**src/rtl/mips_ctrl_pkg.sv**
```systemverilog
// mips_ctrl_pkg: opcode/funct constants, ALU function codes and state encoding for the multicycle MIPS control unit
package mips_ctrl_pkg;
    localparam logic [5:0] OP_RTYPE = 6'b000000;
    localparam logic [5:0] OP_LW    = 6'b100011;
    localparam logic [5:0] OP_SW    = 6'b101011;
    localparam logic [5:0] OP_BEQ   = 6'b000100;
    localparam logic [5:0] OP_J     = 6'b000010;
    localparam logic [5:0] OP_JAL   = 6'b000011;
    localparam logic [5:0] OP_ADDI  = 6'b001000;
    localparam logic [5:0] F_ADD = 6'b100000;
    localparam logic [5:0] F_SUB = 6'b100010;
    localparam logic [5:0] F_AND = 6'b100100;
    localparam logic [5:0] F_OR  = 6'b100101;
    localparam logic [5:0] F_SLT = 6'b101010;
    localparam logic [5:0] F_JR  = 6'b001000;
    localparam logic [2:0] ALU_ADD = 3'b000;
    localparam logic [2:0] ALU_SUB = 3'b001;
    localparam logic [2:0] ALU_AND = 3'b010;
    localparam logic [2:0] ALU_OR  = 3'b011;
    localparam logic [2:0] ALU_SLT = 3'b100;
    typedef enum logic [3:0] {
        S_FETCH   = 4'd0,
        S_DECODE  = 4'd1,
        S_MEMADR  = 4'd2,
        S_MEMRD   = 4'd3,
        S_MEMWB   = 4'd4,
        S_MEMWR   = 4'd5,
        S_RTEXE   = 4'd6,
        S_RTWB    = 4'd7,
        S_BRANCH  = 4'd8,
        S_JUMP    = 4'd9,
        S_JAL     = 4'd10,
        S_JR      = 4'd11,
        S_ADDIEXE = 4'd12,
        S_ADDIWB  = 4'd13,
        S_HALT    = 4'd14
    } state_t;
endpackage

```
**src/rtl/alu_decoder.sv**
```systemverilog
// alu_decoder: R-type funct field to 3-bit ALU operation; unknown funct falls back to add
// Ports: funct (IR[5:0]) in, alu_fn (ALU operation) out
module alu_decoder
    import mips_ctrl_pkg::*;
(
    input  logic [5:0] funct,
    output logic [2:0] alu_fn
);
    always_comb alu_fn = funct == F_SUB ? ALU_SUB :
                         funct == F_AND ? ALU_AND :
                         funct == F_OR  ? ALU_OR  :
                         funct == F_SLT ? ALU_SLT : ALU_ADD;
endmodule

```
**src/rtl/multicycle_controller.sv**
```systemverilog
// multicycle_controller: Moore FSM sequencing fetch/decode/execute/memory/write-back for the multicycle MIPS datapath
// Ports: Clk, Rst (async active-low), Opcode/Funct (IR fields), Zero (ALU flag) in;
//        memory, PC, IR, register-file and ALU controls plus State (debug) out.
// Build option: define ILLEGAL_TRAP_EN to send unknown opcodes to a HALT state instead of a 2-cycle no-op.
module multicycle_controller
    import mips_ctrl_pkg::*;
(
    input  logic       Clk,
    input  logic       Rst,
    input  logic [5:0] Opcode,
    input  logic [5:0] Funct,
    input  logic       Zero,
    output logic       MemRead,
    output logic       MemWrite,
    output logic       IorD,
    output logic       IRWrite,
    output logic       PCWrite_1,
    output logic       PCWrite_2,
    output logic [1:0] PCSource,
    output logic       RegWrite,
    output logic       RegDst,
    output logic       Jal,
    output logic       MemtoReg,
    output logic       ALUSrcA,
    output logic [1:0] ALUSrcB,
    output logic [2:0] Function,
    output logic [3:0] State
);
    state_t state, next;
    logic [2:0] rt_fn;
    alu_decoder u_alu_decoder (.funct(Funct), .alu_fn(rt_fn));
    always_ff @(posedge Clk or negedge Rst)
        if (!Rst) state <= S_FETCH;
        else      state <= next;
    assign State = state;
    always_comb begin
        next      = S_FETCH;
        MemRead   = 1'b0;
        MemWrite  = 1'b0;
        IorD      = 1'b0;
        IRWrite   = 1'b0;
        PCWrite_1 = 1'b0;
        PCWrite_2 = 1'b0;
        PCSource  = 2'b00;
        RegWrite  = 1'b0;
        RegDst    = 1'b0;
        Jal       = 1'b0;
        MemtoReg  = 1'b0;
        ALUSrcA   = 1'b0;
        ALUSrcB   = 2'b00;
        Function  = ALU_ADD;
        case (state)
            S_FETCH: begin
                MemRead   = 1'b1;
                IRWrite   = 1'b1;
                ALUSrcB   = 2'b01;
                PCWrite_1 = 1'b1;
                next      = S_DECODE;
            end
            S_DECODE: begin
                ALUSrcB = 2'b11;
                case (Opcode)
                    OP_LW, OP_SW: next = S_MEMADR;
                    OP_RTYPE:     next = Funct == F_JR ? S_JR : S_RTEXE;
                    OP_BEQ:       next = S_BRANCH;
                    OP_J:         next = S_JUMP;
                    OP_JAL:       next = S_JAL;
                    OP_ADDI:      next = S_ADDIEXE;
`ifdef ILLEGAL_TRAP_EN
                    default:      next = S_HALT;
`else
                    default:      next = S_FETCH;
`endif
                endcase
            end
            S_MEMADR: begin
                ALUSrcA = 1'b1;
                ALUSrcB = 2'b10;
                next    = Opcode == OP_LW ? S_MEMRD : S_MEMWR;
            end
            S_MEMRD: begin
                MemRead = 1'b1;
                IorD    = 1'b1;
                next    = S_MEMWB;
            end
            S_MEMWB: begin
                RegWrite = 1'b1;
                MemtoReg = 1'b1;
            end
            S_MEMWR: begin
                MemWrite = 1'b1;
                IorD     = 1'b1;
            end
            S_RTEXE: begin
                ALUSrcA  = 1'b1;
                Function = rt_fn;
                next     = S_RTWB;
            end
            S_RTWB: begin
                RegWrite = 1'b1;
                RegDst   = 1'b1;
                Function = rt_fn;
            end
            S_BRANCH: begin
                ALUSrcA   = 1'b1;
                Function  = ALU_SUB;
                PCSource  = 2'b01;
                PCWrite_1 = Zero;
            end
            S_JUMP: begin
                PCSource  = 2'b10;
                PCWrite_1 = 1'b1;
            end
            S_JAL: begin
                PCSource  = 2'b10;
                PCWrite_1 = 1'b1;
                RegWrite  = 1'b1;
                Jal       = 1'b1;
            end
            S_JR: begin
                PCWrite_1 = 1'b1;
                PCWrite_2 = 1'b1;
            end
            S_ADDIEXE: begin
                ALUSrcA = 1'b1;
                ALUSrcB = 2'b10;
                next    = S_ADDIWB;
            end
            S_ADDIWB: RegWrite = 1'b1;
`ifdef ILLEGAL_TRAP_EN
            S_HALT: next = S_HALT;
`endif
            default: next = S_FETCH;
        endcase
        // Reset overrides the FETCH decode so nothing strobes while held.
        if (!Rst) begin
            MemRead   = 1'b0;
            IRWrite   = 1'b0;
            ALUSrcB   = 2'b00;
            PCWrite_1 = 1'b0;
        end
    end
endmodule

```
**config.mk**
```make
export PLATFORM = asap7
export DESIGN_NAME = multicycle_controller
export DESIGN_NICKNAME = d
export VERILOG_FILES = /design/src/rtl/mips_ctrl_pkg.sv /design/src/rtl/alu_decoder.sv /design/src/rtl/multicycle_controller.sv
export SDC_FILE = /design/constraint.sdc
export NUM_CORES = 1
export LEC_CHECK = 0
export BUFFER_PORTS_ARGS = -buffer_cell BUFx2_ASAP7_75t_R
export CORE_MARGIN = 1.5
export CORE_UTILIZATION = 47
export CORNER = TC
export DETAILED_ROUTE_END_ITERATION = 6
export HOLD_SLACK_MARGIN = 5.0
export PLACE_DENSITY_LB_ADDON = 0.1
export SLEW_MARGIN = 30
export SYNTH_ARGS = -nofsm -noshare
export SYNTH_HDL_FRONTEND = slang
export SYNTH_HIERARCHICAL = 1
export SYNTH_MINIMUM_KEEP_SIZE = 0
export SYNTH_SLANG_ARGS = --single-unit
export TNS_END_PERCENT = 1
```
**constraint.sdc**
```tcl
# times in ps, capacitances in fF
create_clock -name Clk -period 300 [get_ports Clk]
set_clock_uncertainty 20 [all_clocks]
set_input_delay 60 -clock Clk [delete_from_list [all_inputs] [get_ports Clk]]
set_output_delay 60 -clock Clk [all_outputs]
set_load 1 [all_outputs]
```
# After elaboration in Yosys (flattened, before gate mapping)
# Index checks and enable logic that the tools add are counted.
[totals]
reg_bits = 4
inputBits = 15
out_inout_bits = 22
[classes]
eq_ne = 24
muxes = 26
reduce_logical = 11
[op_table]
columns = ["operator", "n"]
rows = [
  ["case mux 4 bit (6 select lines)", 2],
  ["== test 6 bit (second input constant)", 6],
  ["== test 4 bit (second input constant)", 6],
  ["== test 4 x 3 -> 1 bit (second input constant)", 4],
  ["2-to-1 mux 3 bit", 5],
  ["2-to-1 mux 1 bit", 13],
  ["== test 6 x 2 -> 1 bit (second input constant)", 2],
  ["== test 6 x 4 -> 1 bit (second input constant)", 2],
  ["OR reduction 2 bit", 6],
  ["OR reduction 4 bit", 3],
  ["== test 4 x 2 -> 1 bit (second input constant)", 2],
  ["== test 6 x 3 -> 1 bit (second input constant)", 1],
  ["logical NOT 6 bit", 1],
  ["case mux 2 bit (3 select lines)", 1],
  ["case mux 3 bit (2 select lines)", 1],
  ["== test 4 x 1 -> 1 bit (second input constant)", 1],
  ["logical NOT 4 bit", 1],
  ["2-to-1 mux 4 bit", 1],
  ["case mux 2 bit (2 select lines)", 1],
  ["2-to-1 mux 2 bit", 1],
  ["case mux 1 bit (2 select lines)", 1],
]

# Depth between registers and ports, before layout
# Gate-level depths: netlist (run 1).
[depth]
depth_word = 6
depth_mapped = 5

# Hierarchy
# Netlist (run 1), hierarchy kept.
[by_module_without_submodules]
columns = ["mod", "instances", "cells_per_inst", "area_each_um2"]
rows = [
  ["multicycle_controller", 1, 86, 9.185],
  ["alu_decoder", 1, 10, 0.831],
]

# Worst setup path after synthesis (run 1)
# OpenSTA, ideal clock, no wires.
[synth_timing]
path_type = "reg2out"
start = "register state[3] (netlist: State[3])"
end = "output ALUSrcA"
t_arrival_ps = 185.8
required_ps = 220.0
slack_ps = 34.2
stages_incl_launch_ff = 5
n_path_buf = 2
cell_sequence = "DFFASRHQNx1 > BUFx2 > BUFx2 > XOR2x2 > AND2x2"
[synth_between]
elab_chain_len = 3
elab_cells_between_ends = 6
cone_classes = "eq/ne: 4; mux: 1; reduce/logical: 1"
[synth_lines]
columns = ["element", "line_no", "rtl"]
rows = [
  ["start, declared", "multicycle_controller.sv:29", "state_t state, next;"],
  ["start signal, assigned", "multicycle_controller.sv:34", "else state <= next;"],
  ["== test 4 bit (tied with other cells)", "multicycle_controller.sv:52", "case (state)"],
  ["OR reduction 4 bit (no source line) *", "--", ""],
  ["2-to-1 mux 1 bit *", "multicycle_controller.sv:52", ""],
  ["end, declared", "multicycle_controller.sv:24", "output logic ALUSrcA,"],
]
# Every way passes the cells marked *; elsewhere a longest branch is shown, timed or not.

# Worst setup path in the final report (run 1)
[layout_timing]
start = "register state[0] (netlist: State[0])"
end = "output ALUSrcB[1]"
[layout_between]
elab_chain_len = 4
elab_cells_between_ends = 7
cone_classes = "eq/ne: 3; mux: 2; reduce/logical: 2"
[layout_lines]
columns = ["element", "line_no", "rtl"]
rows = [
  ["== test 4 bit / == test 4 x 2 -> 1 bit (equally long branches)", "multicycle_controller.sv:52", ""],
  ["OR reduction 2 bit (no source line)", "--", ""],
  ["case mux 2 bit (3 select lines) *", "multicycle_controller.sv:52", ""],
  ["2-to-1 mux 2 bit *", "multicycle_controller.sv:136", "if (!Rst) begin"],
  ["end, declared", "multicycle_controller.sv:25", "output logic [1:0] ALUSrcB,"],
]
# Marked as above.

==> summary.txt, run 1 <==
Status
  – Status: finished with violations
  – Violated checks: setup timing

Routing
  – DR iter-0 viols: 27
  – Top sig layer: M5
  – Drt wl/cell: 1.50 um
  – Drt pass-1 iters: 3
  – DRT antenna net count: 0
  – DR DRC count: 0
  – M4 wire len: approximately 31 um
  – Total wire length: between 200 and 300 um
  – Wire length on M2: ~81 um
  – Via-per-instance ratio: 6.21
  – Vias: 1118
  – M3 Wirelength: roughly 140 um

Cells and area
  – Filler instances: 129
  – Final nets: 165
  – Share of cells above drive strength 1: 0.547
  – Storage element area: between 1.5 and 2 um^2
  – Util after Layout: 0.771
  – Commonest cells after routing, fill and taps aside: 36 x BUFx2, 17 x BUFx3, 9 x INVx1, 9 x OR3x1, 8 x AND4x1
  – Area of the multi-input gates: between 7 and 8 um^2
  – Largest register FFs: 4
  – Final Cell Area: ~15 um^2
  – Commonest non-fill, non-tap cell in the layout: BUFx2
  – Area growth syn-to-layout: 52.6%
  – Antenna diodes: 0

Critical path
  – Setup crit start kind: flop
  – CP Cell Sequence: BUFx6f -> INVx6 -> AND3x1 -> OA21x2 -> OA21x2 -> BUFx3
  – Internal reg-to-reg setup slack: 46 ps
  – Critical path peak fanout: 6
  – CP peak stage delay: 64 ps
  – Cell depth of the worst flop-to-flop path: 6
  – Worst Path Required: approximately 220 ps
  – Critical path's most frequent cell: OA21x2
  – Reg2Reg Launch Point: State[3]$_DFF_PN0_
  – Reg-to-Reg End: State[1]$_DFF_PN0_
  – Arrival @ worst endpoint: between 200 and 250 ps
  – Setup Crit Path Kind: reg -> out
  – Worst path slowest cell: DFFASRHQNx1
  – CP endpoint kind: output port

Placed design
  – Placer Congestion: around 0.52
  – Post-DP HPWL: approximately 210 um
  – DP Worst Slack: around 17 ps
  – Number of port buffers: 36
  – Post-DP Area: between 10 and 15 um^2

Clock network
  – TritonCTS clock tree: built
  – Root Driver: BUFx2
  – H-Tree Depth: 1
  – Worst skew pair latency: roughly 35 ps
  – Clock Sinks: 4
  – Clock transition at path regs: around 11 ps
  – Clock Tree Buf Depth: 2
  – Total CTS buffers: 3

Floorplanning
  – Initial Util: 0.505
  – Row cnt: 16
  – Core ar.: about 20 um^2
  – Number of top-level pins: 37
  – Die H: approximately 7.6 um
  – Die area: about 58 um^2
  – Die Wd: approximately 7.6 um

Logic synthesis
  – Synthesized area per cell: roughly 0.10 um^2
  – Compound-Gate Fraction of Synth Area: 0.138
  – Simple-gate share of the synthesized area: 0.502
  – Fraction of synthesized cell area in xor and xnor cells: 0.0801
  – Synth top area share: 0.151
  – Largest family of logic cells by synthesized area: simple AND/OR/NAND/NOR gates
  – Distinct cell type count after synthesis: 25
  – Mapped Area: 10.0 um^2
  – Yosys warning count: 33
  – Post-synthesis sequential area ratio: 0.151
  – Area leader, netlist: DFFASRHQNx1
  – Synth Register Bits: 4
  – Top cells by area, synth: DFFASRHQNx1 15%, AND4x1 8.2%, OR3x1 7.9%, AND3x1 6.1%, AND2x2 5.2%
  – Adder-cell share of the synthesized area: 0
  – Post-Synthesis Cells: 96

STA
  – Final Max Tran Viols: 0
  – Setup TNS: -4.47 ps
  – Unrepaired setup endpoints after global routing: true
  – Final hold slack: approximately 18 ps
  – Fin worst setup slack: -1.53 ps
  – Final Hold Violating Endpoints: 0
  – Tcrit/Tclk final: 1.01
  – Slew headroom: 0.880
  – Crit path time final: roughly 300 ps
  – Slew @ Worst Pin: approximately 38 ps
  – Final setup fails: 4
  – Fmax: between 3 and 4 GHz

Flow run
  – Max-cap check violation count: 0

Power and ir drop
  – Peak supply drop: between 4000 and 5000 uV
  – Leak pwr: between 15 and 20 nW
  – Combinational share of power: 0.772
  – Internal: approximately 90 uW
  – Net Switching: between 60 and 70 uW
  – Sw frac: 0.401
  – Clock power frac: 0.109
  – Reg power frac: 0.119
  – Power per cell area: 9800 mW/mm^2

Global route
  – GRT Util Overall: 0.0548
  – Largest net degree at the start of global routing: 15
  – First-pass GRT wire length: between 400 and 500 um
  – Global route overflow: 0
  – Via count of the first global-routing pass: between 1000 and 1500

Hold path
  – HP Class: in -> async
## cell families (layout without fill, tap and decap cells)
family	after synthesis	after routing
other	1	4
buffers and inverters	21	70
xor gates and xnor gates	5	5
and+or+nand+nor	52	52
AOI/OAI and AO/OA	13	13
DFF	4	4
## repair_timing
action / 4_1_cts / 5_1_grt
gates cloned: 1 / 0
hold endpoints to repair: 4 / 0
pin swaps: 3 / 5
gates resized for setup: 5 / 5
endpoints found under the setup margin: 9 / 4
setup buffers: 8 / 1
hold buffers: 1 / 0
## critical path: cells and delay by family, from the launching register on
kind | cells | cell delay [ps]
buf+inv | 3 | 56
compound gates | 2 | 41
flops | 1 | 64
simple gates | 1 | 23
## stage by stage
stage	instances	total power [mW]
after global placement	166	0.108
after detailed placement	166	0.108
after global routing	180	0.156
final	180	0.150
after CTS	179	0.146
after floorplan	99	0.0833
## cell type report
class / instances / area share
Clock buffer: 3 / 0.0143
Inverter: 13 / 0.0448
Multi-Input combinational cell: 70 / 0.476
Sequential cell: 4 / 0.0992
Tap cell: 32 / 0.0611
Tie cell: 4 / 0.0115
Timing Repair Buffer: 54 / 0.293
## synth_stat cells (all sizes together)
| cell | number |
|---|---|
| AND5 | 2 |
| AND3 | 7 |
| AOI21 | 2 |
| NAND2 | 6 |
| AO21 | 4 |
| INV | 13 |
| XNOR2 | 3 |
| OR3 | 9 |
| BUF | 8 |
| AO221 | 1 |
| XOR2 | 2 |
| NOR3 | 1 |
| OR5 | 4 |
| AND2 | 6 |
| OA21 | 3 |
| OA211 | 3 |
| AND4 | 10 |
| TIEHI | 1 |
| OR4 | 4 |
| DFFASRHQN | 4 |
| NOR2 | 3 |
## power groups by stage
stage	combinational (mW)	sequential, mW	clock, mW
6_report	0.116	0.0179	0.0163
5_1_grt	0.121	0.0181	0.0170
4_1_cts	0.112	0.0180	0.0164
3_5_place_dp	0.0901	0.0178	0
3_3_place_gp	0.0897	0.0178	0
2_1_floorplan	0.0664	0.0169	0
## how the worst max path moves through the flow
| stage | slack [ps] | from | end |
|---|---|---|---|
| 2_1_floorplan | 34 | State[3]$_DFF_PN0_ | ALUSrcA |
| 3_3_place_gp | 20 | State[3]$_DFF_PN0_ | ALUSrcB[1] |
| 3_5_place_dp | 17 | State[3]$_DFF_PN0_ | ALUSrcB[1] |
| 4_1_cts | -2 | State[1]$_DFF_PN0_ | PCWrite_1 |
| 5_1_grt | -9 | State[1]$_DFF_PN0_ | MemRead |
| 6_report | -2 | State[0]$_DFF_PN0_ | ALUSrcB[1] |
## layer usage
metal / vias to the layer above / global-route usage
M1: 447 / -
M2: 568 / 0.104
M3: 80 / 0.119
M4: 23 / 0.0162
M5: 0 / 0.0258
M6: 0 / 0
M7: - / 0
Power figures use the tool's default switching activity.
==> run 2: changes to the inputs <==
--- a/config.mk
+++ b/config.mk
@@ -5,7 +5,7 @@
 export SDC_FILE = /design/constraint.sdc
 export NUM_CORES = 1
 export LEC_CHECK = 0
-export BUFFER_PORTS_ARGS = -buffer_cell BUFx2_ASAP7_75t_R
+export BUFFER_PORTS_ARGS = -buffer_cell BUFx4_ASAP7_75t_R
 export CORE_MARGIN = 1.5
 export CORE_UTILIZATION = 47
 export CORNER = TC
==> run 2 against run 1 <==
- the flow still finishes with violations (setup timing)
- core utilization rose by 7.0 points
- routed wire length rose by 11%
- via count rose by 2.5%
- maximum frequency fell by 1.8%
- final cell count rose by 1.1%
- power rose by 10%
- sequential power barely moved
- design area rose by 9.1%
- critical path type unchanged
- critical endpoint is now IorD
- largest cell class unchanged
==> summary.txt, run 2 (synthesized netlist as in run 1, its figures left out) <==
Cells and area
  – Util after Layout: 0.840 (+0.0699)
  – Commonest non-fill, non-tap cell in the layout: BUFx4
  – Largest register FFs: 4 (unchanged)
  – Share of cells above drive strength 1: 0.560 (+0.0127)
  – Area growth syn-to-layout: 66.4%
  – Commonest cells after routing, fill and taps aside: 32 x BUFx4, 15 x BUFx3, 9 x INVx1, 9 x OR3x1, 8 x AND4x1
  – Antenna diodes: 0 (unchanged)
  – Non-Filler Instances: 182 (+1.1%)
  – Filler instances: 94 (-27%)
  – Final Cell Area: 16.7 um^2 (+9.1%)
  – Final nets: 167 (+1.2%)

Critical path
  – Setup Crit Path Kind: reg -> out
  – Reg-to-Reg End: State[1]$_DFF_PN0_
  – Cell depth of the worst flop-to-flop path: 6 (unchanged)
  – Crit. Startpoint: State[2]$_DFF_PN0_
  – Worst path slowest cell: DFFASRHQNx1
  – Critical path peak fanout: 14 (+8)
  – Reg2Reg Launch Point: State[3]$_DFF_PN0_
  – Internal reg-to-reg setup slack: 47 ps (about the same)
  – Arrival @ worst endpoint: 227 ps (+6 ps)
  – CP peak stage delay: 63 ps (about the same)
  – Setup crit start kind: flop
  – Worst setup endpoint: IorD
  – Worst Path Required: 220 ps (about the same)
  – CP Cell Sequence: BUFx3 -> XOR2x2 -> AND3x1 -> BUFx4
  – CP endpoint kind: output port

STA
  – Tcrit/Tclk final: 1.02 (+0.0184)
  – Unrepaired setup endpoints after global routing: true
  – Crit path time final: 307 ps (+5.51 ps)
  – Slew headroom: 0.854 (-0.0263)
  – Final Max Tran Viols: 0 (unchanged)
  – Fmax: 3.26 GHz (-1.8%)
  – Fin worst setup slack: -7.03 ps (-5.51 ps)
  – Slew @ Worst Pin: 46.8 ps (+8.43 ps)
  – Final Hold Violating Endpoints: 0 (unchanged)
  – Final setup fails: 6 (+2)
  – Setup TNS: -24.6 ps (-20.1 ps)
  – Final hold slack: 19.4 ps (+1.75 ps)

Routing
  – Total wire length: 299 um (+11%)
  – M4 wire len: 32 um (+3.2%)
  – Wire length on M2: 89 um (+9.9%)
  – DR iter-0 viols: 47 (+74%)
  – DR DRC count: 0 (unchanged)
  – Via-per-instance ratio: 6.30 (+1.4%)
  – M3 Wirelength: 163 um (+17%)
  – DRT antenna net count: 0 (unchanged)
  – Vias: 1146 (+2.5%)
  – Drt wl/cell: 1.64 um (+9.5%)
  – Drt pass-1 iters: 2 (-1)

Power and ir drop
  – Power per cell area: 9910 mW/mm^2 (+1.1%)
  – Total power: 165 uW (+10%)
  – Leak pwr: 18.7 nW (+21%)
  – Peak supply drop: 4880 uV (+13%)

Flow run
  – Max-cap check violation count: 0 (unchanged)

Clock network
  – Total CTS buffers: 3 (unchanged)
  – Root Driver: BUFx2
  – Clock Sinks: 4 (unchanged)
  – Clock Tree Buf Depth: 2 (unchanged)
  – Worst skew pair latency: 34 ps (about the same)
  – TritonCTS clock tree: built
  – Clock transition at path regs: 9 ps (about the same)
  – H-Tree Depth: 1 (unchanged)

Global route
  – Largest net degree at the start of global routing: 15 (unchanged)
  – First-pass GRT wire length: 485 um (+11%)
  – Via count of the first global-routing pass: 1082 (+1.9%)
  – Global route overflow: 0 (unchanged)
  – GRT Util Overall: 0.0623 (+0.00757)

Floorplanning
  – Row cnt: 16 (unchanged)
  – Core ar.: 19.8 um^2 (unchanged)
  – Die area: 58.0 um^2 (unchanged)
  – Die H: 7.62 um (unchanged)
  – Die Wd: 7.62 um (unchanged)
  – Initial Util: 0.505 (unchanged)
  – Number of top-level pins: 37 (unchanged)

Placed design
  – DP Worst Slack: 12.7 ps (-4.08 ps)
  – Number of port buffers: 36 (unchanged)
  – Placer Congestion: 0.513 (-1.7%)
  – Post-DP Area: 14.9 um^2 (+7.6%)
  – Post-DP HPWL: 221 um (+4.7%)
  – Post-Place Cells: 166 (unchanged)

Hold path
  – HP Class: in -> async

Status
  – Status: finished with violations
  – Violated checks: setup timing
==> run 2: area by class of cell <==
class | count | area (um^2) | area share
Timing Repair Buffer | 56 | 5.85 | 0.351
Tie cell | 4 | 0.175 | 0.0105
Sequential cell | 4 | 1.52 | 0.0910
Inverter | 13 | 0.685 | 0.0411
Tap cell | 32 | 0.933 | 0.0560
Multi-Input combinational cell | 70 | 7.29 | 0.437
Clock buffer | 3 | 0.219 | 0.0131
==> run 2: worst max-delay path, delay by kind of cell (launching register included) <==
family	cells	cell delay, ps
flops	1	63
simple gates	1	26
buf+inv	2	61
xor+xnor	1	40
==> run 2: where the power goes <==
group          total, mW  leakage [nW]  switching (mW)  internal (mW)
combinational      0.131          17.9          0.0550         0.0758
clock             0.0162         0.205         0.00619         0.0100
sequential        0.0181         0.608         0.00261         0.0155
==> run 2: worst min-delay path by stage <==
stage	end	slack [ps]	depth (start not counted)	from
after floorplan	State[0]$_DFF_PN0_	19	0	Rst
after detailed placement	State[0]$_DFF_PN0_	41	1	Rst
final	State[0]$_DFF_PN0_	19	2	Rst
after global placement	State[0]$_DFF_PN0_	41	1	Rst
after global routing	State[0]$_DFF_PN0_	18	2	Rst
after CTS	State[1]$_DFF_PN0_	19	2	Rst
==> run 2: timing repair <==
action / CTS / global route
setup endpoints to repair: 12 / 14
resized for setup: 7 / 7
setup buffers: 11 / 0
gates cloned: 1 / 0
hold endpoints to repair: 4 / 0
pin swaps: 4 / 5
hold buffers: 1 / 0
==> run 2: metal layers <==
layer,up-vias,track usage,share of wire
M1,451,-,-
M2,582,0.110,0.30
M3,91,0.148,0.55
M4,22,0.0226,0.11
M5,0,0.0179,0.043
M6,0,0,0
M7,-,0,0
==> run 3: changes to the inputs <==
--- a/config.mk
+++ b/config.mk
@@ -5,9 +5,10 @@
 export SDC_FILE = /design/constraint.sdc
 export NUM_CORES = 1
 export LEC_CHECK = 0
+export ABC_AREA = 1
 export BUFFER_PORTS_ARGS = -buffer_cell BUFx4_ASAP7_75t_R
 export CORE_MARGIN = 1.5
-export CORE_UTILIZATION = 47
+export CORE_UTILIZATION = 50
 export CORNER = TC
 export DETAILED_ROUTE_END_ITERATION = 6
 export HOLD_SLACK_MARGIN = 5.0
==> run 3 against run 2 <==
- the run still ends with setup timing unresolved
- sequential share of layout area down 1.5 points
- critical path type unchanged
- sequential power shrank 7%
- synthesized cell count is 20% higher
- die area rose by 12%
- design area increased by 19%
- largest power group unchanged
- hold slack got worse by 1.1 ps
- first-iteration DRC count down 87%
- final cell count grew 16%
==> summary.txt, run 3 <==
STA
  – Fmax: 3.25 GHz (-0.24%)
  – Final Hold Violating Endpoints: 0 (unchanged)
  – Setup TNS: -17.8 ps (+6.75 ps)
  – Final Max Tran Viols: 0 (unchanged)
  – Crit path time final: 308 ps (+0.740 ps)
  – Final setup fails: 4 (-2)
  – Slew @ Worst Pin: 46.2 ps (-0.605 ps)
  – Tcrit/Tclk final: 1.03 (+0.00247)
  – Fin worst setup slack: -7.77 ps (-0.740 ps)
  – Slew headroom: 0.856 (+0.00189)
  – Unrepaired setup endpoints after global routing: true

Global route
  – Global route overflow: 0 (unchanged)
  – GRT Util Overall: 0.0583 (-0.00404)
  – Via count of the first global-routing pass: 1134 (+4.8%)
  – Largest net degree at the start of global routing: 10 (-5)
  – First-pass GRT wire length: 503 um (+3.7%)

Routing
  – DR DRC count: 0 (unchanged)
  – DRT antenna net count: 0 (unchanged)
  – M3 Wirelength: 151 um (-7.4%)
  – Total wire length: 289 um (-3.3%)
  – Via-per-instance ratio: 5.28 (-16%)
  – M4 wire len: 24 um (-25%)
  – Drt wl/cell: 1.36 um (-17%)
  – Drt pass-1 iters: 2 (unchanged)
  – Vias: 1119 (-2.4%)
  – DR iter-0 viols: 6 (-87%)
  – Wire length on M2: 96 um (+7.9%)

Logic synthesis
  – Mapped Area: 12.8 um^2 (+27%)
  – Top cells by area, synth: NOR2x1 15%, DFFASRHQNx1 12%, NAND2x1 11%, AND2x4 6.9%, NAND3x1 6.3%
  – Distinct cell type count after synthesis: 31 (+24%)
  – Area leader, netlist: NOR2x1
  – Post-synth top cells: 22 x NOR2x1, 16 x NAND2x1, 10 x INVx1, 6 x AND2x4, 6 x AND3x1
  – Synth top area share: 0.151 (-0.000526)
  – Ys async rst share: 1.00 (unchanged)
  – Yosys warning count: 33 (unchanged)
  – Synth Register Bits: 4 (unchanged)
  – Main synth FF type: DFFASRHQNx1
  – Simple-gate share of the synthesized area: 0.587 (+0.0852)
  – Post-synthesis sequential area ratio: 0.119 (-0.0325)
  – Adder-cell share of the synthesized area: 0 (unchanged)
  – Most frequent cell after synthesis: NOR2x1
  – Post-Synthesis Cells: 115 (+20%)
  – Fraction of synthesized cell area in xor and xnor cells: 0.0126 (-0.0675)
  – Synthesized area per cell: 0.111 um^2 (+6.3%)
  – Compound-Gate Fraction of Synth Area: 0.143 (+0.00457)
  – Largest family of logic cells by synthesized area: simple AND/OR/NAND/NOR gates

Placed design
  – Post-DP HPWL: 238 um (+7.4%)
  – Number of port buffers: 36 (unchanged)
  – Post-Place Cells: 192 (+16%)
  – DP Worst Slack: 11.6 ps (-1.11 ps)
  – Placer Congestion: 0.482 (-6.2%)

Flow run
  – Max-cap check violation count: 0 (unchanged)

Clock network
  – Root Driver: BUFx2
  – Clock Sinks: 4 (unchanged)
  – Clock Tree Buf Depth: 2 (unchanged)
  – TritonCTS clock tree: built
  – Worst skew pair latency: 35 ps (about the same)
  – H-Tree Depth: 1 (unchanged)
  – Total CTS buffers: 3 (unchanged)
  – Clock transition at path regs: 11 ps (about the same)

Cells and area
  – Commonest cells after routing, fill and taps aside: 33 x BUFx4, 19 x NOR2x1, 15 x NAND2x1, 15 x BUFx3, 10 x INVx1
  – Antenna diodes: 0 (unchanged)
  – Area growth syn-to-layout: 55.4%
  – Final nets: 193 (+16%)
  – Commonest non-fill, non-tap cell in the layout: BUFx4
  – Largest register FFs: 4 (unchanged)
  – Filler instances: 141 (+50%)
  – Share of cells above drive strength 1: 0.545 (-0.0145)
  – Non-Filler Instances: 212 (+16%)

Floorplanning
  – Initial Util: 0.523 (+0.0176)
  – Die Wd: 8.05 um (+5.7%)
  – Number of top-level pins: 37 (unchanged)
  – Die area: 64.8 um^2 (+12%)
  – Die H: 8.05 um (+5.7%)
  – Core ar.: 24.4 um^2 (+23%)
  – Row cnt: 18 (+2)

Critical path
  – Internal reg-to-reg setup slack: 50 ps (+3 ps)
  – Worst Path Required: 220 ps (about the same)
  – Setup Crit Path Kind: reg -> out
  – Crit. Startpoint: State[1]$_DFF_PN0_
  – Critical path peak fanout: 6 (-8)
  – CP endpoint kind: output port
  – Arrival @ worst endpoint: 228 ps (about the same)
  – Reg2Reg Launch Point: State[3]$_DFF_PN0_
  – Reg-to-Reg End: State[2]$_DFF_PN0_
  – Worst setup endpoint: RegWrite
  – Setup crit start kind: flop
  – Cell depth of the worst flop-to-flop path: 10 (+4)

Status
  – Status: finished with violations
  – Violated checks: setup timing

Power and ir drop
  – Peak supply drop: 4520 uV (-7.4%)
  – Power per cell area: 8340 mW/mm^2 (-16%)
  – Leak pwr: 22.1 nW (+19%)

Hold path
  – HP Class: in -> async
## run 3: cell types whose count changed in the layout (fill, tap and decap cells not counted), sizes merged, moves of 4 or more
| cell | delta |
|---|---|
| INV | +6 |
| NOR2 | +23 |
| AND4 | -9 |
| NAND3 | +5 |
| AND2 | +4 |
| OAI21 | +4 |
| OR3 | -8 |
| OR5 | -4 |
| NAND2 | +13 |
## run 3: how the worst min path moves through the flow
| stage | startpoint | end | slack (ps) | cells after the start |
|---|---|---|---|---|
| floorplan | Rst | State[0]$_DFF_PN0_ | 19 | 0 |
| global placement | Rst | State[0]$_DFF_PN0_ | 41 | 1 |
| detailed placement | Rst | State[0]$_DFF_PN0_ | 42 | 1 |
| CTS | Rst | State[1]$_DFF_PN0_ | 20 | 2 |
| global route | Rst | State[2]$_DFF_PN0_ | 17 | 2 |
| finish | Rst | State[2]$_DFF_PN0_ | 18 | 2 |
## run 3: layout make-up
| type | instances | area [um^2] | area share |
|---|---|---|---|
| Timing Repair Buffer | 58 | 5.98 | 0.301 |
| Tie cell | 4 | 0.175 | 0.00882 |
| Sequential cell | 4 | 1.52 | 0.0765 |
| Tap cell | 36 | 1.05 | 0.0529 |
| Multi-Input combinational cell | 88 | 9.71 | 0.490 |
| Clock buffer | 3 | 0.219 | 0.0110 |
| Inverter | 19 | 1.18 | 0.0596 |
## run 3: per-stage QoR
step,utilization,instance area [um^2],hold WS [ps],total power [mW]
3_5_place_dp,0.719,17.6,41.5,0.116
4_1_cts,0.804,19.6,19.7,0.163
3_3_place_gp,0.719,17.6,41.3,0.115
6_report,0.812,19.8,18.3,0.165
5_1_grt,0.812,19.8,17.2,0.172
2_1_floorplan,-,12.9,18.8,0.0874
## run 3: layer usage
layer	GRT usage	part of all wire	vias up
M3	0.130	0.52	48
M7	0	0	-
M6	0	0	0
M5	0.0290	0.055	0
M4	0.0167	0.083	18
M1	-	-	478
M2	0.105	0.33	575
## run 3: cell families (layout without fill, tap and decap cells)
family | after synthesis | count (layout)
buf+inv | 22 | 80
other cells | 1 | 4
compound gates | 16 | 16
xor+xnor | 1 | 1
simple gates | 71 | 71
flops | 4 | 4
## run 3: worst max-delay path: stages (launching register included)
cell	delay, ps
DFFASRHQNx1	58
BUFx6f	27
INVx5	10
NOR2x2	12
AND2x2	23
OR4x1	40
BUFx4f	20
## run 3: what timing repair did
action,CTS,global route
pin swaps,6,4
hold endpoints to repair,4,0
setup endpoints to repair,6,11
cloned,0,0
setup buffers,15,1
hold buffers,1,0
gates resized for setup,10,4
## run 3: power breakdown
group | internal (mW) | switching [mW] | total, mW
registers | 0.0154 | 0.00147 | 0.0168
clock network | 0.0101 | 0.00672 | 0.0168
logic | 0.0701 | 0.0616 | 0.132
